This run uses the IHP SG13G2 PDK with a modified .lib file. The gates' delay, capacitance and power values were changed, so the results differ from those of the original IHP SG13G2. The other PDK files (.lef, .gds, wire RC) are unchanged.

**src/rtl/pipe_pkg.sv**
```systemverilog
// Shared types and defaults for the MEM->WB pipeline stage.
// The payload is packed as {memtoreg, regwrite, memdata, aluresult, rd}, MSB first.
package pipe_pkg;

    localparam int unsigned PIPE_XLEN = 64;
    localparam int unsigned PIPE_RD_W = 5;

    typedef struct packed {
        logic                 memtoreg;
        logic                 regwrite;
        logic [PIPE_XLEN-1:0] memdata;
        logic [PIPE_XLEN-1:0] aluresult;
        logic [PIPE_RD_W-1:0] rd;
    } wb_payload_t;

    localparam int unsigned WB_PAYLOAD_W = $bits(wb_payload_t);

    // Flattened payload width for non-default XLEN/RD_W builds; same field order as wb_payload_t.
    function automatic int unsigned payload_width(input int unsigned xlen, input int unsigned rd_w);
        return 2 + 2 * xlen + rd_w;
    endfunction

endpackage

```
**src/rtl/pipe_slot.sv**
```systemverilog
// One pipeline payload register with its valid bit.
// clear dominates load; the payload only updates when a valid entry is loaded.
module pipe_slot #(
    parameter int unsigned W = 8
) (
    input  logic         clk,
    input  logic         rst_n,
    input  logic         clear_i,
    input  logic         load_i,
    input  logic         load_valid_i,
    input  logic [W-1:0] data_i,
    output logic         valid_o,
    output logic [W-1:0] data_o
);

    logic         valid_q;
    logic [W-1:0] data_q;

    always_ff @(posedge clk or negedge rst_n) begin
        if (!rst_n) begin
            valid_q <= 1'b0;
            data_q  <= '0;
        end else if (clear_i) begin
            valid_q <= 1'b0;
        end else if (load_i) begin
            valid_q <= load_valid_i;
            if (load_valid_i) begin
                data_q <= data_i;
            end
        end
    end

    assign valid_o = valid_q;
    assign data_o  = data_q;

endmodule

```
**src/rtl/mem_wb_stage.sv**
```systemverilog
// MEM->WB stage register with valid/ready handshake, flush, optional skid slot
// and a forwarding tap for the hazard unit.
module mem_wb_stage
    import pipe_pkg::*;
#(
    parameter int unsigned XLEN    = PIPE_XLEN,
    parameter int unsigned RD_W    = PIPE_RD_W,
    parameter bit          SKID_EN = 1'b1
) (
    input  logic            clk,
    input  logic            rst_n,
    input  logic            flush,
    input  logic            in_valid,
    output logic            in_ready,
    input  logic            in_memtoreg,
    input  logic            in_regwrite,
    input  logic [XLEN-1:0] in_memdata,
    input  logic [XLEN-1:0] in_aluresult,
    input  logic [RD_W-1:0] in_rd,
    output logic            out_valid,
    input  logic            out_ready,
    output logic            out_memtoreg,
    output logic            out_regwrite,
    output logic [XLEN-1:0] out_memdata,
    output logic [XLEN-1:0] out_aluresult,
    output logic [RD_W-1:0] out_rd,
    output logic            fwd_valid,
    output logic [RD_W-1:0] fwd_rd,
    output logic [XLEN-1:0] fwd_data
);

    localparam int unsigned PW = payload_width(XLEN, RD_W);

    logic [PW-1:0] in_payload;
    logic [PW-1:0] out_payload;
    logic [PW-1:0] out_load_data;
    logic [PW-1:0] skid_payload;
    logic          skid_valid;
    logic          out_free;
    logic          accept;
    logic          out_load_valid;
    logic          skid_load;
    logic          skid_load_valid;
    logic          skid_valid_next;
    logic          ready_q;
    logic          ready_d;
    logic          regwrite_q;

    assign in_payload = {in_memtoreg, in_regwrite, in_memdata, in_aluresult, in_rd};

    always_comb begin
        out_free        = !out_valid || out_ready;
        accept          = in_valid && in_ready && !flush;
        skid_load       = 1'b0;
        skid_load_valid = 1'b0;
        if (SKID_EN) begin
            // Input parks in the skid only when the output slot cannot take it this edge.
            skid_load       = (accept && !out_free) || (out_free && skid_valid);
            skid_load_valid = accept && !out_free;
        end
        out_load_valid  = skid_valid || accept;
        out_load_data   = skid_valid ? skid_payload : in_payload;
        skid_valid_next = flush ? 1'b0 : (skid_load ? skid_load_valid : skid_valid);
        ready_d         = SKID_EN ? !skid_valid_next : 1'b1;
    end

    // With SKID_EN=0 this only marks the first edge after reset release.
    always_ff @(posedge clk or negedge rst_n) begin
        if (!rst_n) begin
            ready_q <= 1'b0;
        end else begin
            ready_q <= ready_d;
        end
    end

    assign in_ready = SKID_EN ? ready_q : (ready_q && out_free);

    pipe_slot #(.W(PW)) u_out_slot (
        .clk          (clk),
        .rst_n        (rst_n),
        .clear_i      (flush),
        .load_i       (out_free),
        .load_valid_i (out_load_valid),
        .data_i       (out_load_data),
        .valid_o      (out_valid),
        .data_o       (out_payload)
    );

    if (SKID_EN) begin : g_skid
        pipe_slot #(.W(PW)) u_skid_slot (
            .clk          (clk),
            .rst_n        (rst_n),
            .clear_i      (flush),
            .load_i       (skid_load),
            .load_valid_i (skid_load_valid),
            .data_i       (in_payload),
            .valid_o      (skid_valid),
            .data_o       (skid_payload)
        );
    end else begin : g_no_skid
        assign skid_valid   = 1'b0;
        assign skid_payload = '0;
    end

    assign out_memtoreg  = out_payload[PW-1];
    assign regwrite_q    = out_payload[PW-2];
    assign out_memdata   = out_payload[PW-3 -: XLEN];
    assign out_aluresult = out_payload[RD_W +: XLEN];
    assign out_rd        = out_payload[RD_W-1:0];

    // Stale payload after a flush must never look like a live register write.
    assign out_regwrite = regwrite_q && out_valid;
    assign fwd_valid    = out_regwrite && (out_rd != '0);
    assign fwd_rd       = out_rd;
    assign fwd_data     = out_memtoreg ? out_memdata : out_aluresult;

endmodule
```
**config.mk**
```make
export PLATFORM = ihp-sg13g2
export DESIGN_NAME = mem_wb_stage
export DESIGN_NICKNAME = d
export VERILOG_FILES = /design/src/rtl/pipe_pkg.sv /design/src/rtl/pipe_slot.sv /design/src/rtl/mem_wb_stage.sv
export SDC_FILE = /design/constraint.sdc
export NUM_CORES = 1
export LEC_CHECK = 0
export ABC_CLOCK_PERIOD_IN_PS = 3100
export BUFFER_PORTS_ARGS = -buffer_cell sg13g2_buf_4
export CORE_ASPECT_RATIO = 0.7
export CORE_UTILIZATION = 50
export DETAILED_ROUTE_END_ITERATION = 10
export GPL_TIMING_DRIVEN = 0
export HOLD_SLACK_MARGIN = 0.08
export LIB_FILES = /design/modified/sg13g2_stdcell_typ_1p20V_25C.lib
export MAX_ROUTING_LAYER = Metal4
export PLACE_DENSITY_LB_ADDON = 0.25
export RECOVER_POWER = 25
export SETUP_SLACK_MARGIN = 0.4
export SLEW_MARGIN = 15
export SYNTH_ARGS = -nofsm -noshare
export SYNTH_HDL_FRONTEND = slang
export SYNTH_SLANG_ARGS = --single-unit
```
**constraint.sdc**
```tcl
create_clock -name clk -period 3.1 [get_ports clk]
set_input_delay 0.31 -clock clk [delete_from_list [all_inputs] [get_ports clk]]
set_output_delay 0.31 -clock clk [all_outputs]
set_load 0.01 [all_outputs]
```
**ihp-sg13g2_excerpts/config.mk**
```make
# Excerpt of ihp-sg13g2/config.mk
# A value set with ?= is a default, which the design's own settings replace.
export DONT_USE_CELLS += \
sg13g2_lgcp_1 \
sg13g2_sighold \
sg13g2_slgcp_1 \
sg13g2_dfrbp_2
export IO_PLACER_V ?= Metal2
export IO_PLACER_H ?= Metal3
export MIN_ROUTING_LAYER    ?= Metal2
export MAX_ROUTING_LAYER    ?= Metal5
```
**ihp-sg13g2_excerpts/tech.lef**
```lef
# Excerpt of ihp-sg13g2/lef/sg13g2_tech.lef
LAYER Metal2
  TYPE ROUTING ;
  DIRECTION VERTICAL ;
  PITCH 0.48 ;
  WIDTH 0.20 ;
END Metal2
LAYER Metal3
  TYPE ROUTING ;
  DIRECTION HORIZONTAL ;
  PITCH 0.42 ;
  WIDTH 0.20 ;
END Metal3
LAYER Metal4
  TYPE ROUTING ;
  DIRECTION VERTICAL ;
  PITCH 0.48 ;
  WIDTH 0.20 ;
END Metal4
LAYER Metal5
  TYPE ROUTING ;
  DIRECTION HORIZONTAL ;
  PITCH 0.42 ;
  WIDTH 0.20 ;
END Metal5
# Excerpt of ihp-sg13g2/lef/sg13g2_stdcell.lef
SITE CoreSite
  CLASS CORE ;
  SIZE 0.48 BY 3.78 ;
END CoreSite
```
**ihp-sg13g2_excerpts/setRC.tcl**
```tcl
# Excerpt of ihp-sg13g2/setRC.tcl
# kohm/um and pF/um, for estimates until the routed wires are extracted.
set_layer_rc -layer Metal2 -resistance 2.53519E-03 -capacitance 1.69121E-04
set_layer_rc -layer Metal3 -resistance 1.54329E-03 -capacitance 1.82832E-04
set_layer_rc -layer Metal4 -resistance 6.31424E-04 -capacitance 1.66454E-04
set_layer_rc -layer Metal5 -resistance 6.84051E-04 -capacitance 8.57431E-05
set_wire_rc -signal -resistance 2.07259E-03 -capacitance 1.73072E-04
set_wire_rc -clock -resistance 2.48603E-03 -capacitance 1.44812E-04
```
**ihp-sg13g2_excerpts/modified/cells.lib**
```liberty
/* modified .lib (not the original values) */
/* Excerpt of the modified library that the flow read. It holds, for a selection of cell families,
   the type with the most instances after synthesis of run 1. Some cells of the worst setup path
   after synthesis of run 1 are included. Delay tables are given for some arcs of that path, cut to
   the rows and columns near its slews and loads. Where several tables fit an arc's edges, the
   slowest sets its delay; tables that set no delay on this path are left out. The other tables are
   samples, cut to their first index points. Other cells, attributes and tables are omitted. */
/* /design/modified/sg13g2_stdcell_typ_1p20V_25C.lib (modified) */
library (sg13g2_stdcell_typ_1p20V_25C) {
  delay_model : table_lookup;
  capacitive_load_unit (1,pf);
  leakage_power_unit : "1pW";
  time_unit : "1ns";
  voltage_unit : "1V";
  nom_voltage : 1.2;
  power_lut_template (POWER_7x7ds1) {
    variable_1 : input_transition_time;
    variable_2 : total_output_net_capacitance;
  }
  lu_table_template (TIMING_DELAY_7x7ds1) {
    variable_1 : input_net_transition;
    variable_2 : total_output_net_capacitance;
  }
  power_lut_template (passive_POWER_7x1ds1) {
    variable_1 : input_transition_time;
  }
  cell (sg13g2_a21oi_2) {
    area : 14.5152;
    cell_leakage_power : 123.631;
    pin (Y) {
      direction : "output";
      function : "!((A1*A2)+B1)";
      timing () {
        related_pin : "A1";
        timing_sense : negative_unate;
        timing_type : combinational;
        cell_rise (TIMING_DELAY_7x7ds1) {
          index_1 ("0.0186, 0.0966, 0.174");
          index_2 ("0.001, 0.0468, 0.078");
          values ( \
            "0.0653145, 0.273136, 0.411573", \
            "0.102966, 0.322666, 0.461808", \
            "0.122767, 0.364172, 0.505064" \
          );
        }
      }
    }
    pin (A1) {
      direction : "input";
      capacitance : 0.00796386;
    }
    pin (A2) {
      direction : "input";
      capacitance : 0.00832998;
    }
    pin (B1) {
      direction : "input";
      capacitance : 0.00772695;
    }
  }
  cell (sg13g2_and2_1) {
    area : 9.072;
    cell_leakage_power : 63.3006;
    pin (X) {
      direction : "output";
      function : "(A*B)";
      timing () {
        related_pin : "A";
        timing_sense : positive_unate;
        timing_type : combinational;
        cell_rise (TIMING_DELAY_7x7ds1) {
          index_1 ("0.0186, 0.0966");
          index_2 ("0.001, 0.0234");
          values ( \
            "0.0828719, 0.168853", \
            "0.123109, 0.210306" \
          );
        }
      }
    }
    pin (A) {
      direction : "input";
      capacitance : 0.00254256;
    }
    pin (B) {
      direction : "input";
      capacitance : 0.00253612;
    }
  }
  cell (sg13g2_buf_1) {
    area : 7.2576;
    cell_leakage_power : 68.3965;
    pin (X) {
      direction : "output";
      function : "A";
      internal_power () {
        related_pin : "A";
        rise_power (POWER_7x7ds1) {
          index_1 ("0.0186, 0.0966");
          index_2 ("0.001, 0.0234");
          values ( \
            "0.00834305, 0.00894165", \
            "0.00794685, 0.0084375" \
          );
        }
      }
    }
    pin (A) {
      direction : "input";
      capacitance : 0.00298767;
    }
  }
  cell (sg13g2_buf_16) {
    area : 45.36;
    pin (X) {
      direction : "output";
      function : "A";
      timing () {
        related_pin : "A";
        timing_sense : positive_unate;
        timing_type : combinational;
        cell_rise (TIMING_DELAY_7x7ds1) {
          index_1 ("0.0186, 0.0966");
          index_2 ("0.001, 0.3744");
          values ( \
            "0.0537308, 0.124744", \
            "0.0898656, 0.162025" \
          );
        }
      }
    }
    pin (A) {
      direction : "input";
      capacitance : 0.0225059;
    }
  }
  cell (sg13g2_buf_8) {
    area : 23.5872;
    pin (X) {
      direction : "output";
      function : "A";
      timing () {
        related_pin : "A";
        timing_sense : positive_unate;
        timing_type : combinational;
        cell_rise (TIMING_DELAY_7x7ds1) {
          index_1 ("0.0966, 0.174");
          index_2 ("0.001, 0.1872, 0.312");
          values ( \
            "0.0899314, 0.160987, 0.202956", \
            "0.113545, 0.186486, 0.228365" \
          );
        }
      }
    }
    pin (A) {
      direction : "input";
      capacitance : 0.0113068;
    }
  }
  cell (sg13g2_dfrbpq_1) {
    area : 48.9888;
    cell_leakage_power : 250.153;
    pin (Q) {
      direction : "output";
      function : "IQ";
      timing () {
        related_pin : "CLK";
        timing_sense : non_unate;
        timing_type : rising_edge;
        cell_rise (TIMING_DELAY_7x7ds1) {
          index_1 ("0.0186, 0.0966");
          index_2 ("0.001, 0.0234");
          values ( \
            "0.164128, 0.232634", \
            "0.203577, 0.272687" \
          );
        }
      }
    }
    pin (CLK) {
      direction : "input";
      capacitance : 0.00354519;
      internal_power () {
        rise_power (passive_POWER_7x1ds1) {
          index_1 ("0.0186, 0.0966");
          values ( \
            "0.0128143, 0.0123662" \
          );
        }
      }
    }
    pin (D) {
      direction : "input";
      capacitance : 0.00181711;
    }
    pin (RESET_B) {
      direction : "input";
      capacitance : 0.00651092;
    }
    ff (IQ,IQN) {
      clear : "RESET_B'";
      clocked_on : "CLK";
      next_state : "D";
    }
  }
  cell (sg13g2_inv_1) {
    area : 5.4432;
    cell_leakage_power : 27.7214;
    pin (Y) {
      direction : "output";
      function : "!(A)";
      timing () {
        related_pin : "A";
        timing_sense : negative_unate;
        timing_type : combinational;
        cell_rise (TIMING_DELAY_7x7ds1) {
          index_1 ("0.0186, 0.0966, 0.174");
          index_2 ("0.001, 0.0234");
          values ( \
            "0.0318753, 0.13159", \
            "0.0617418, 0.197437", \
            "0.0766619, 0.249597" \
          );
        }
      }
    }
    pin (A) {
      direction : "input";
      capacitance : 0.00378503;
    }
  }
  cell (sg13g2_mux2_1) {
    area : 18.144;
    cell_leakage_power : 162.584;
    pin (X) {
      direction : "output";
      function : "(!S*A0)+(S*A1)";
      timing () {
        related_pin : "S";
        timing_sense : negative_unate;
        timing_type : combinational;
        when : "(A0 * !A1)";
        cell_fall (TIMING_DELAY_7x7ds1) {
          index_1 ("0.0186, 0.0966");
          index_2 ("0.001, 0.0234, 0.039");
          values ( \
            "0.210683, 0.31112, 0.366033", \
            "0.261428, 0.361755, 0.416854" \
          );
        }
      }
      internal_power () {
        related_pin : "S";
        rise_power (POWER_7x7ds1) {
          index_1 ("0.0186, 0.0966");
          index_2 ("0.001, 0.0234");
          values ( \
            "0.0118906, 0.0123892", \
            "0.0117709, 0.0122442" \
          );
        }
      }
    }
    pin (A0) {
      direction : "input";
      capacitance : 0.00325324;
    }
    pin (A1) {
      direction : "input";
      capacitance : 0.00337499;
    }
    pin (S) {
      direction : "input";
      capacitance : 0.00590886;
    }
  }
  cell (sg13g2_nand2b_2) {
    area : 14.5152;
    cell_leakage_power : 122.679;
    pin (Y) {
      direction : "output";
      function : "!(!A_N*B)";
      timing () {
        related_pin : "A_N";
        timing_sense : positive_unate;
        timing_type : combinational;
        cell_fall (TIMING_DELAY_7x7ds1) {
          index_1 ("0.0186, 0.0966, 0.174");
          index_2 ("0.001, 0.0468");
          values ( \
            "0.148216, 0.33129", \
            "0.215401, 0.398871", \
            "0.261429, 0.447156" \
          );
        }
      }
    }
    pin (A_N) {
      direction : "input";
      capacitance : 0.00321153;
    }
    pin (B) {
      direction : "input";
      capacitance : 0.00819886;
    }
  }
  cell (sg13g2_nor3_2) {
    area : 16.3296;
    cell_leakage_power : 85.4266;
    pin (Y) {
      direction : "output";
      function : "!(A+B+C)";
      timing () {
        related_pin : "C";
        timing_sense : negative_unate;
        timing_type : combinational;
        cell_rise (TIMING_DELAY_7x7ds1) {
          index_1 ("0.0186, 0.0966, 0.174");
          index_2 ("0.001, 0.0468, 0.078");
          values ( \
            "0.0458349, 0.250991, 0.386851", \
            "0.0688321, 0.280011, 0.416581", \
            "0.0829532, 0.310314, 0.446828" \
          );
        }
      }
    }
    pin (A) {
      direction : "input";
      capacitance : 0.00869713;
    }
    pin (B) {
      direction : "input";
      capacitance : 0.00868522;
    }
    pin (C) {
      direction : "input";
      capacitance : 0.00841349;
    }
  }
  cell (sg13g2_or3_2) {
    area : 14.5152;
    cell_leakage_power : 66.4501;
    pin (X) {
      direction : "output";
      function : "(A+B+C)";
      timing () {
        related_pin : "A";
        timing_sense : positive_unate;
        timing_type : combinational;
        cell_rise (TIMING_DELAY_7x7ds1) {
          index_1 ("0.0186, 0.0966, 0.174");
          index_2 ("0.001, 0.0468, 0.078");
          values ( \
            "0.0930859, 0.185158, 0.240066", \
            "0.147806, 0.240761, 0.295511", \
            "0.187011, 0.282501, 0.337093" \
          );
        }
      }
    }
    pin (A) {
      direction : "input";
      capacitance : 0.00274083;
    }
    pin (B) {
      direction : "input";
      capacitance : 0.00267283;
    }
    pin (C) {
      direction : "input";
      capacitance : 0.00254051;
    }
  }
}
```
The following results are with the modified .lib, not the original.
# Word-level counts from Yosys, hierarchy flattened

Cells that the tools add are included.

Bits in registers: 273
Latch bits: 0
Memory bits (writable): 0
Bits in read-only memories: 0
Bits of input ports: 140
Word-level logic and storage cells: 29
Memories kept: 0

Add/sub/neg operators: 0
Multipliers: 0
Div/mod/pow operators: 0
Magnitude comparators: 0
Eq/ne operators: 0
Shifts and indexed selects: 0
Multiplexer cells: 6
Bitwise logic cells: 1
Reductions and logical operators: 17

Operators with widths:

| operator          | number |
|---|---|
| $mux 135          | 1 |
| $mux 64           | 1 |
| $logic_and 1x1->1 | 6 |
| $reduce_and 3->1  | 2 |
| $reduce_bool 5->1 | 1 |
| $logic_not 1->1   | 4 |
| $mux 1            | 4 |
| $logic_or 1x1->1  | 3 |
| $reduce_bool 2->1 | 1 |
| $not 1->1         | 1 |

# Longest topological paths before layout

Gate-level depths: netlist of run 1.

Word-level depth: 8
Depth in mapped cells: 7
Depth with buffers taken out: 3

# Hierarchy

Synthesis of run 1 repeated with hierarchy kept, for this count alone.

Cells, all modules: 820
Area total of the unflattened synthesis: 23,008.4 um2

Modules (own cells, without submodules):

| module       | instances | cells an instance | area each (um2) | seq. area each (um2) |
|---|---|---|---|---|
| pipe_slot    | 2         | 290               | 9,422.2         | 6,662.5 |
| mem_wb_stage | 1         | 240               | 4,164.0         | 49.0 |

# Least setup slack after synthesis of run 1

OpenSTA, ideal clock, no wires.

Path kind: input to register
Start: in out_ready
End: reg g_skid.u_skid_slot.data_q[100] (netlist: g_skid.u_skid_slot.data_o[100])
Library setup time: 0.134 ns
Data arrival time: 1.166 ns
Data required time: 2.966 ns
Slack: 1.799 ns
Stages: 6
Buffers on the path: 3
Cells stage by stage: nand2b_2 nor3_2 buf_8 buf_16 buf_16 mux2_1

Cells in the longest elaborated chain, start to end: 5
Elaborated cells on any way between the ends: 6

RTL lines:

| element                             | line                                   | source |
|---|---|---|
| start, declared                     | mem_wb_stage.sv:21                     | `input logic out_ready,` |
| $logic_or 1x1->1 *                  | mem_wb_stage.sv:52                     | `out_free = !out_valid \|\| out_ready;` |
| $logic_not 1->1                     | mem_wb_stage.sv:58, mem_wb_stage.sv:59 |  |
| $logic_and 1x1->1                   | mem_wb_stage.sv:58, mem_wb_stage.sv:59 |  |
| $logic_or 1x1->1                    | mem_wb_stage.sv:58                     | `skid_load = (accept && !out_free) \|\| (out_free && skid_valid);` |
| $reduce_and 3->1 (no source line) * | --                                     |  |
| end signal, assigned                | pipe_slot.sv:28                        | `data_q <= data_i;` |
| end, declared                       | pipe_slot.sv:17                        | `logic [W-1:0] data_q;` |

Every way passes the cells marked *; elsewhere a longest branch is shown, timed or not.
A chain may end at the register's enable or synchronous reset.

# Worst setup path after layout of run 1

Start: reg u_out_slot.valid_q (netlist: u_out_slot.valid_o)
End: reg g_skid.u_skid_slot.data_q[115] (netlist: g_skid.u_skid_slot.data_o[115])

Cells in the longest elaborated chain, start to end: 6
Elaborated cells on any way between the ends: 7

RTL lines:

| element                             | line                                   | source |
|---|---|---|
| start, declared                     | pipe_slot.sv:16                        | `logic valid_q;` |
| start signal, assigned              | pipe_slot.sv:26                        | `valid_q <= load_valid_i;` |
| $logic_not 1->1 *                   | mem_wb_stage.sv:52                     |  |
| $logic_or 1x1->1 *                  | mem_wb_stage.sv:52                     |  |
| $logic_not 1->1                     | mem_wb_stage.sv:58, mem_wb_stage.sv:59 |  |
| $logic_and 1x1->1                   | mem_wb_stage.sv:58, mem_wb_stage.sv:59 |  |
| $logic_or 1x1->1                    | mem_wb_stage.sv:58                     |  |
| $reduce_and 3->1 (no source line) * | --                                     |  |

Marks and branches as above.

# Use of the excerpt's cells after synthesis of run 1

Instances and area:

| cell                         | number | area of all instances (um2) |
|---|---|---|
| mux2_1                       | 464    | 8,418.8 |
| dfrbpq_1                     | 273    | 13,373.9 |
| buf_1                        | 148    | 1,074.1 |
| buf_16                       | 12     | 544.3 |
| buf_8                        | 10     | 235.9 |
| nor3_2                       | 2      | 32.7 |
| and2_1                       | 2      | 18.1 |
| a21oi_2                      | 1      | 14.5 |
| nand2b_2                     | 1      | 14.5 |
| or3_2                        | 1      | 14.5 |
| inv_1                        | 1      | 5.4 |
| types not in the excerpt (8) | 30     | 381.0 |
| all cells                    | 945    | 24,127.9 |

# Worst setup path after synthesis of run 1, arc by arc

OpenSTA, ideal clock, no wires.

Path kind: input to register
Input arrival: 0.3100 ns

Arc by arc:

| cell     | pins     | edges        | input slew (ns) | load (pF) | cell delay (ns) |
|---|---|---|---|---|---|
| nand2b_2 | A_N to Y | fall to fall | 0.0000          | 0.0147    | 0.1870 |
| nor3_2   | C to Y   | fall to rise | 0.1240          | 0.0115    | 0.1235 |
| buf_8    | A to X   | rise to rise | 0.1200          | 0.1148    | 0.1408 |
| buf_16   | A to X   | rise to rise | 0.0691          | 0.1442    | 0.1046 |
| buf_16   | A to X   | rise to rise | 0.0490          | 0.0596    | 0.0790 |
| mux2_1   | S to X   | rise to fall | 0.0288          | 0.0018    | 0.2210 |

Data arrival time: 1.1660 ns
Data required time: 2.9655 ns
Slack: 1.7995 ns

The following results are with the modified .lib, not the original.
==> reports/metrics.cfg, run 1 <==
[critical_path]
required_ns = 3.28
cp_data_arrival_time_ns = 2.67
critical-path-slowest-cell = buf_1
cp_cell_sequence = nand2b_2, nor3_2, buf_8, buf_2, buf_16, buf_1, buf_16, buf_1, mux2_1
endpoint_kind = flip-flop
crit_type = flip-flop to flip-flop
cpPeakStageDelay_ns = 0.39
rrSetupSlack_ns = 0.61
critPathMaxFanout = 8
startpoint_type = flip-flop
crit_family = buffers and inverters
critPathBufInv = 6

[global_route]
grt_overflow = 0
grt_pass1_wl_um = 78800
antenna_found_initial = 0
grt_usage_pct = 14.8
grt_max_degree = 9
grt_pass1_vias = 9839

[floorplanning]
ioPinCount = 347
row_count = 48
core_sq_um = 47600
taps = 0
die_w_um = 298
start_util_pct = 50.7
die_area_sq_um = 65100
die_h_um = 219

[cells_and_area]
final_cells = 1443
antenna_cells = 0
nets = 1578
fill_cells = 2053
drive_gt1_share_pct = 30.1
utilization_pct = 67.2
finalInstanceArea_sq_um = 31900
synthToLayoutAreaGrowth_pct = 32.4

[sta]
fmax_mhz = 402
whs_ns = 0.165
fin_crit_sh_pct = 80.3
clock_skew_ns = 0.00556
drv_fanout = 0
finalSetupTns_ns = 0
worst_pin_slew_ns = 0.495
setup_viol = 0
timing_hold_violations_final = 0
slew_viol_final = 0
rsz0062_at_grt = false
finalCriticalPeriod_ns = 2.49
slew_headroom_pct = 80.2

[synth]
syn-cell-area_sq_um = 24100
synthTopCellsByCount = 464 x mux2_1, 273 x dfrbpq_1, 148 x buf_1
synth-main-ff-cell = dfrbpq_1
syn-num-nets = 1085
synth_area_leaders = dfrbpq_1 55%, mux2_1 35%, buf_1 4.5%, buf_16 2.3%, buf_8 0.98%
synth_top_area_share_pct = 55.4
ys_ff_latch = 273
yosysTopAreaCell = dfrbpq_1
yosysMostFrequentCell = mux2_1
ys_warn_count = 1
seq_area_frac_synth_pct = 55.4
avgSynthCellArea_sq_um = 25.5
synth_cell_type_count = 19
synth_cells = 945

[detailed_routing]
routed_wl_um = 53100
vias = 8459
antenna_left = 0
dr.pass1.iters = 4
vias_per_cell = 5.86
drt_iter0_markers = 252
avgRoutedWirePerCell_um = 36.8
drcViolationCount = 0

[clock_tree]
cts_setup_buffers = 0
clk_path_buf_depth = 3
cts.repair.resized = 3
h-tree-depth = 3
cts_buffers = 44
tritoncts = done
root_buffer = buf_8
postCtsHoldBufs = 0
clk_pin_slew_ns = 0.03
cts_sinks = 273
clock_latency_ns = 0.32

[place]
placed_cell_area_sq_um = 29900
dp_hpwl_um = 42600
placed_cells = 1392
port_buffers = 346
gp_congestion = 0.718

[flow_run]
cap_violations = 0

[pwr]
ir_worst_vdd_mv = 9.87
leakagePower_uw = 0.903
power_density_nw_per_um2 = 444

[min_path]
hold_path_class = input port to flip-flop

[outcome]
status = completed

logic make-up (layout without fill, tap and decap cells):
family | after synthesis | count (layout) | share of synthesized area [%]
AO/OA/AOI/OAI | 2 | 2 | 0.0978
AND/OR/NAND/NOR | 10 | 10 | 0.481
multiplexers | 469 | 469 | 35.3
buffers and inverters | 191 | 689 | 8.69
flip-flops | 273 | 273 | 55.4
path summary, 6_finish.rpt:
check / startpoint / end / depth (start not counted)
setup / recovery: u_out_slot.valid_o$_DFFE_PN0P_ / g_skid.u_skid_slot.data_o[115]$_DFFE_PN0P_ / 9
hold / removal: flush / u_out_slot.valid_o$_DFFE_PN0P_ / 2
setup reg to reg: u_out_slot.valid_o$_DFFE_PN0P_ / g_skid.u_skid_slot.data_o[115]$_DFFE_PN0P_ / 9
hold reg to reg: g_skid.u_skid_slot.data_o[19]$_DFFE_PN0P_ / g_skid.u_skid_slot.data_o[19]$_DFFE_PN0P_ / 1
max in group asynchronous: rst_n / g_skid.u_skid_slot.data_o[106]$_DFFE_PN0P_ / 5
min in group asynchronous: rst_n / u_out_slot.data_o[92]$_DFFE_PN0P_ / 3
power by group:
| part | internal [uW] | total (uW) | switching, uW |
|---|---|---|---|
| logic | 1940 | 2740 | 803 |
| clock network | 3110 | 4390 | 1280 |
| registers | 6680 | 7050 | 373 |
flip-flops by register name (all words and copies together) (netlist names):
register / cells
g_skid.u_skid_slot.data_o: 135
u_out_slot.data_o: 135
g_skid.u_skid_slot.valid_o: 1
in_ready: 1
u_out_slot.valid_o: 1
cells in the final DEF (no fill, tap or decap), types with 2 or more instances in the layout:
master / count
and2_1: 2
mux2_2: 5
buf_8: 19
buf_16: 53
inv_1: 2
buf_2: 13
nor3_2: 2
buf_4: 340
dlygate4sd2_1: 13
buf_1: 249
dfrbpq_1: 273
mux2_1: 464
stage by stage:
stage / power, uW / setup slack, ns
CTS: 14200 / 0.546
detailed placement: 9860 / 0.188
finish: 14200 / 0.609
floorplan: 8330 / 1.80
global route: 14500 / 0.414
global placement: 9780 / 0.390
worst reg2reg max path, stage by stage (launching register included):
cell and delay [ns]:
dfrbpq_1 0.28, nand2b_2 0.20, nor3_2 0.15, buf_8 0.11, buf_2 0.26, buf_16 0.15, buf_1 0.39, buf_16 0.18
buf_1 0.27, mux2_1 0.36
area by class of cell:
cell class | instances | area, sq um | area share, %
plain buffers | 190 | 2090 | 6.54
repair buffers | 447 | 5740 | 18.0
clock inverters | 1 | 5.44 | 0.0170
inverters | 1 | 5.44 | 0.0170
multi-input cells | 481 | 8660 | 27.1
clock buffers | 50 | 2070 | 6.49
flip-flops and latches | 273 | 13400 | 41.9
routing by layer:
metal | GRT usage, % | up-vias | wire, um
Metal5 | - | - | 0
Metal4 | 0.0663 | 0 | 272
Metal3 | 18.2 | 30 | 25000
Metal2 | 25.1 | 3991 | 27800
Metal1 | - | 4438 | -
Power figures use the tool's default switching activity.
==> run 2: changes to the inputs <==
- ABC_CLOCK_PERIOD_IN_PS: 3100 -> 2200
- CORE_UTILIZATION: 50 -> 49
- clock period: 3.1 -> 2.2 ns (I/O delays scaled with it)
The following results are with the modified .lib, not the original.
==> run 2 against run 1 <==
Global-route usage shrank 0.36 points. Die area rose by 1.8%. Design area grew 0.68%. Routed wire length hardly changed. Clock-buffer cell count is the same. Maximum frequency is 40% higher. Via count grew 0.56%. Flip-flop and latch count unchanged. Non-clock buffer count unchanged.
==> reports/metrics.cfg, run 2 (synthesis gave the netlist of run 1 again) <==
[cells_and_area]
drive_gt1_share_pct = 33.1
finalInstanceArea_sq_um = 32200
nets = 1578
final_cell_mix = 464 x mux2_1, 360 x buf_4, 272 x dfrbpq_1
fill_cells = 2032
final_common_cell = mux2_1
utilization_pct = 66.9
antenna_cells = 0
final_cells = 1443
synthToLayoutAreaGrowth_pct = 33.3

[place]
placed_cells = 1390
port_buffers = 346
gp_congestion = 0.713
placed_cell_area_sq_um = 29900
dp_hpwl_um = 42200

[floorplanning]
row_count = 48
die_area_sq_um = 66200
taps = 0
core_sq_um = 48100
start_util_pct = 50.2
die_w_um = 300
die_h_um = 221
ioPinCount = 347

[sta]
rsz0062_at_grt = false
clock_skew_ns = 0.00699
whs_ns = 0.148
drv_fanout = 0
slew_viol_final = 0
finalSetupTns_ns = 0
fin_crit_sh_pct = 80.6
finalCriticalPeriod_ns = 1.77
timing_hold_violations_final = 0
setup_viol = 0
slew_headroom_pct = 87.2
fmax_mhz = 564
worst_pin_slew_ns = 0.320

[critical_path]
endpoint_kind = flip-flop
cp_data_arrival_time_ns = 1.96
required_ns = 2.39
startpoint_type = flip-flop
rrSetupSlack_ns = 0.43
crit_type = flip-flop to flip-flop
critPathMaxFanout = 8

[clock_tree]
root_buffer = buf_8
clk_pin_slew_ns = 0.03
h-tree-depth = 3
clock_latency_ns = 0.33
tritoncts = done
cts_sinks = 273
clk_path_buf_depth = 3
cts_buffers = 44

[global_route]
grt_usage_pct = 14.4
grt_pass1_wl_um = 78400
grt_pass1_vias = 9889
grt_overflow = 0
grt_max_degree = 9
antenna_found_initial = 0

[detailed_routing]
antenna_left = 0
vias_per_cell = 5.89
drcViolationCount = 0
drt_iter0_markers = 295
routed_wl_um = 53000
vias = 8506
dr.pass1.iters = 4
avgRoutedWirePerCell_um = 36.8

[pwr]
power_density_nw_per_um2 = 624
ir_worst_vdd_mv = 11.7
leakagePower_uw = 0.930

[flow_run]
cap_violations = 0

[outcome]
status = completed

[min_path]
hold_path_class = input port to flip-flop

run 2: cell count changes in the layout (fill, tap and decap cells not counted):
cell,change
a21oi_1,+1
a21oi_2,-1
buf_1,-30
buf_2,+14
buf_4,+20
buf_8,+8
dfrbpq_1,-1
dfrbpq_2,+1
dlygate4sd2_1,-13
dlygate4sd3_1,+1
nand2_1,-1
nand2_2,+1
run 2: routing by layer:
metal	global-route usage, %	wire (um)	up-vias
Metal1	-	-	4435
Metal2	24.8	28200	4020
Metal3	17.5	24500	51
Metal4	0	365	0
Metal5	-	0	-
run 2: worst paths after layout:
path | start | endpoint | cells past startpoint
worst min register to register | u_out_slot.data_o[133]$_DFFE_PN0P_ | u_out_slot.data_o[133]$_DFFE_PN0P_ | 1
max in group asynchronous | rst_n | g_skid.u_skid_slot.data_o[62]$_DFFE_PN0P_ | 5
worst max register to register | g_skid.u_skid_slot.valid_o$_DFF_PN0_ | u_out_slot.data_o[79]$_DFFE_PN0P_ | 11
min in group asynchronous | rst_n | u_out_slot.data_o[97]$_DFFE_PN0P_ | 3
worst min-delay path | in_memdata[59] | g_skid.u_skid_slot.data_o[128]$_DFFE_PN0P_ | 2
worst max-delay path | g_skid.u_skid_slot.valid_o$_DFF_PN0_ | u_out_slot.data_o[79]$_DFFE_PN0P_ | 11
run 2: worst max-delay path: stages (launching register included):
cell	delay, ns
dfrbpq_1	0.20
buf_8	0.08
buf_4	0.13
a21oi_1	0.14
nor3_2	0.13
buf_4	0.12
buf_8	0.10
buf_16	0.09
buf_8	0.11
buf_16	0.09
buf_2	0.15
mux2_1	0.29
run 2: what timing repair did:
item	in CTS	in global routing
hold buffers	1	0
setup endpoints to repair	287	129
hold endpoints to repair	1	0
setup buffers	1	0
cloned	0	0
gates resized for setup	39	14
run 2: metrics by stage:
stage | power (uW) | setup slack [ns]
3_3_place_gp | 13800 | -0.428
4_1_cts | 20100 | 0.372
3_5_place_dp | 13900 | -0.754
2_1_floorplan | 11700 | 0.984
6_report | 20100 | 0.427
5_1_grt | 20600 | 0.341
run 2: layout make-up:
cell class	count	area [sq um]	share of cell area, %
multi-input cells	481	8660	26.9
repair buffers	447	5950	18.5
plain buffers	190	2100	6.52
clock buffers	50	2070	6.44
flip-flops and latches	273	13400	41.6
inverters	1	5.44	0.0169
clock inverters	1	5.44	0.0169
run 2: where the power goes:
| group | internal [uW] | switching, uW |
|---|---|---|
| Clock | 4380 | 1790 |
| Combinational | 2800 | 1150 |
| Sequential | 9410 | 523 |
==> run 3: changes to the inputs <==
- ABC_CLOCK_PERIOD_IN_PS: 2200 -> 1700
- CORE_UTILIZATION: 49 -> 50
- clock period: 2.2 -> 1.7 ns (I/O delays scaled with it)
The following results are with the modified .lib, not the original.
==> run 3 against run 2 <==
Sequential share of layout area fell by 5.4 points. Setup slack got worse by 0.28 ns. Clock-buffer cell count did not move. Combinational power rose by 55%. Register-to-register slack got worse by 0.28 ns. Maximum frequency rose by 14%. Clock skew barely moved. Routed wire length rose by 9.7%. Die area fell by 1.7%. Flip-flop and latch count did not move. Critical path type unchanged. Critical endpoint is now g_skid.u_skid_slot.valid_o$_DFF_PN0_. Largest power group unchanged. Highest routed layer unchanged.
==> reports/metrics.cfg, run 3 (synthesis gave the netlist of run 1 again) <==
[outcome]
status = completed

[clock_tree]
cts_sinks = 273
cts_buffers = 44
tritoncts = done
clock_latency_ns = 0.32
h-tree-depth = 3
root_buffer = buf_8
clk_path_buf_depth = 3
clk_pin_slew_ns = 0.03

[sta]
timing_hold_violations_final = 0
worst_pin_slew_ns = 0.307
rsz0062_at_grt = true
fin_crit_sh_pct = 91.4
setup_ws_ns = 0.146
setup_viol = 0
drv_fanout = 0
slew_headroom_pct = 87.7
slew_viol_final = 0
clock_skew_ns = 0.00679
finalCriticalPeriod_ns = 1.55
fmax_mhz = 643

[detailed_routing]
wl_metal4_um = 845
avgRoutedWirePerCell_um = 36.8
vias_per_cell = 5.78
dr.pass1.iters = 4
drcViolationCount = 0
drt_iter0_markers = 361
metal2Wirelength_um = 31500
vias = 9131
routed_wl_um = 58200
wl_metal3_um = 25800
antenna_left = 0

[global_route]
antenna_found_initial = 0
grt_pass1_wl_um = 82800
grt_usage_pct = 15.5
grt_overflow = 0
grt_max_degree = 9
grt_pass1_vias = 10272

[place]
place_ws_ns = -1.21
gp_congestion = 0.718
port_buffers = 346
dp_hpwl_um = 42600
placed_cells = 1392

[floorplanning]
taps = 0
core_sq_um = 47600
die_area_sq_um = 65100
die_h_um = 219
die_w_um = 298
row_count = 48
start_util_pct = 50.7
ioPinCount = 347

[flow_run]
cap_violations = 0

[cells_and_area]
synthToLayoutAreaGrowth_pct = 53.2
drive_gt1_share_pct = 35.0
nets = 1715
fill_cells = 1623
final_common_cell = mux2_1
final_cell_mix = 464 x mux2_1, 341 x buf_4, 265 x dfrbpq_1
final_cells = 1580
antenna_cells = 0

[critical_path]
cp_data_arrival_time_ns = 1.75
startpoint_type = flip-flop
required_ns = 1.89
rrSetupSlack_ns = 0.15
endpoint_kind = flip-flop
critPathMaxFanout = 3
crit_type = flip-flop to flip-flop

[pwr]
leakagePower_uw = 0.771
power_density_nw_per_um2 = 732
p_total_uw = 27100
ir_worst_vdd_mv = 18.0

[min_path]
hold_path_class = input port to flip-flop

==> run 3: cell types whose count changed in the layout (fill, tap and decap cells not counted), moves of 7 or more <==
cell           previous run  this run
buf_2                    27        16
dlygate4sd3_1             1        58
dfrbpq_1                272       265
buf_4                   360       341
dfrbpq_2                  1         8
buf_8                    27        41
buf_16                   53       134
dlygate4sd2_1             0        15
==> run 3: cell type report <==
| cell class | instances | area (sq um) | share of cell area [%] |
|---|---|---|---|
| repair buffers | 584 | 10100 | 27.3 |
| inverters | 1 | 7.26 | 0.0196 |
| clock inverters | 1 | 5.44 | 0.0147 |
| clock buffers | 50 | 2070 | 5.60 |
| flip-flops and latches | 273 | 13400 | 36.2 |
| multi-input cells | 481 | 8670 | 23.5 |
| plain buffers | 190 | 2720 | 7.36 |
==> run 3: through the flow <==
stage	instance area [sq um]	utilization (%)	TNS (ns)	hold WS [ns]
CTS	35100	73.8	0	0.0803
floorplan	24100	-	0	0.237
global route	37000	77.7	0	0.0745
finish	37000	77.7	0	0.105
global placement	29200	61.3	-188.65	0.346
detailed placement	29900	62.8	-162.54	0.350
==> run 3: final timing paths <==
path / from / depth (start not counted) / to
worst min-delay path: in_aluresult[31] / 2 / g_skid.u_skid_slot.data_o[36]$_DFFE_PN0P_
worst max-delay path: g_skid.u_skid_slot.valid_o$_DFF_PN0_ / 15 / g_skid.u_skid_slot.valid_o$_DFF_PN0_
max in group asynchronous: rst_n / 5 / u_out_slot.data_o[47]$_DFFE_PN0P_
worst max register to register: g_skid.u_skid_slot.valid_o$_DFF_PN0_ / 15 / g_skid.u_skid_slot.valid_o$_DFF_PN0_
worst min register to register: g_skid.u_skid_slot.data_o[19]$_DFFE_PN0P_ / 1 / g_skid.u_skid_slot.data_o[19]$_DFFE_PN0P_
min in group asynchronous: rst_n / 3 / u_out_slot.data_o[92]$_DFFE_PN0P_
==> run 3: routing by layer <==
layer / up-vias / global-route usage, % / share of wire, %
Metal1: 4708 / - / -
Metal5: - / - / 0
Metal3: 87 / 18.5 / 44
Metal2: 4336 / 26.9 / 54
Metal4: 0 / 0.219 / 1.5
==> run 3: repair_timing <==
action / in CTS / in global routing
hold endpoints to repair: 34 / 24
pin swaps: 3 / 5
setup endpoints to repair: 331 / 319
hold buffers: 34 / 24
setup buffers: 46 / 33
resized for setup: 238 / 84
cloned: 0 / 0
==> run 3: worst max-delay path: stages, from the launching register on <==
cell and delay (ns):
dfrbpq_2 0.20, buf_8 0.07, buf_16 0.06, a21oi_2 0.04, buf_1 0.09, buf_2 0.08, buf_1 0.07, buf_2 0.07
buf_1 0.06, buf_2 0.08, buf_1 0.07, buf_1 0.07, buf_2 0.08, buf_2 0.07, or3_2 0.25, inv_2 0.06
==> run 3: report_power, final <==
group | internal (uW) | total, uW | switching, uW
clock | 5670 | 8050 | 2390
sequential | 12200 | 12900 | 704
combinational | 4460 | 6130 | 1670
total | 22300 | 27100 | 4760
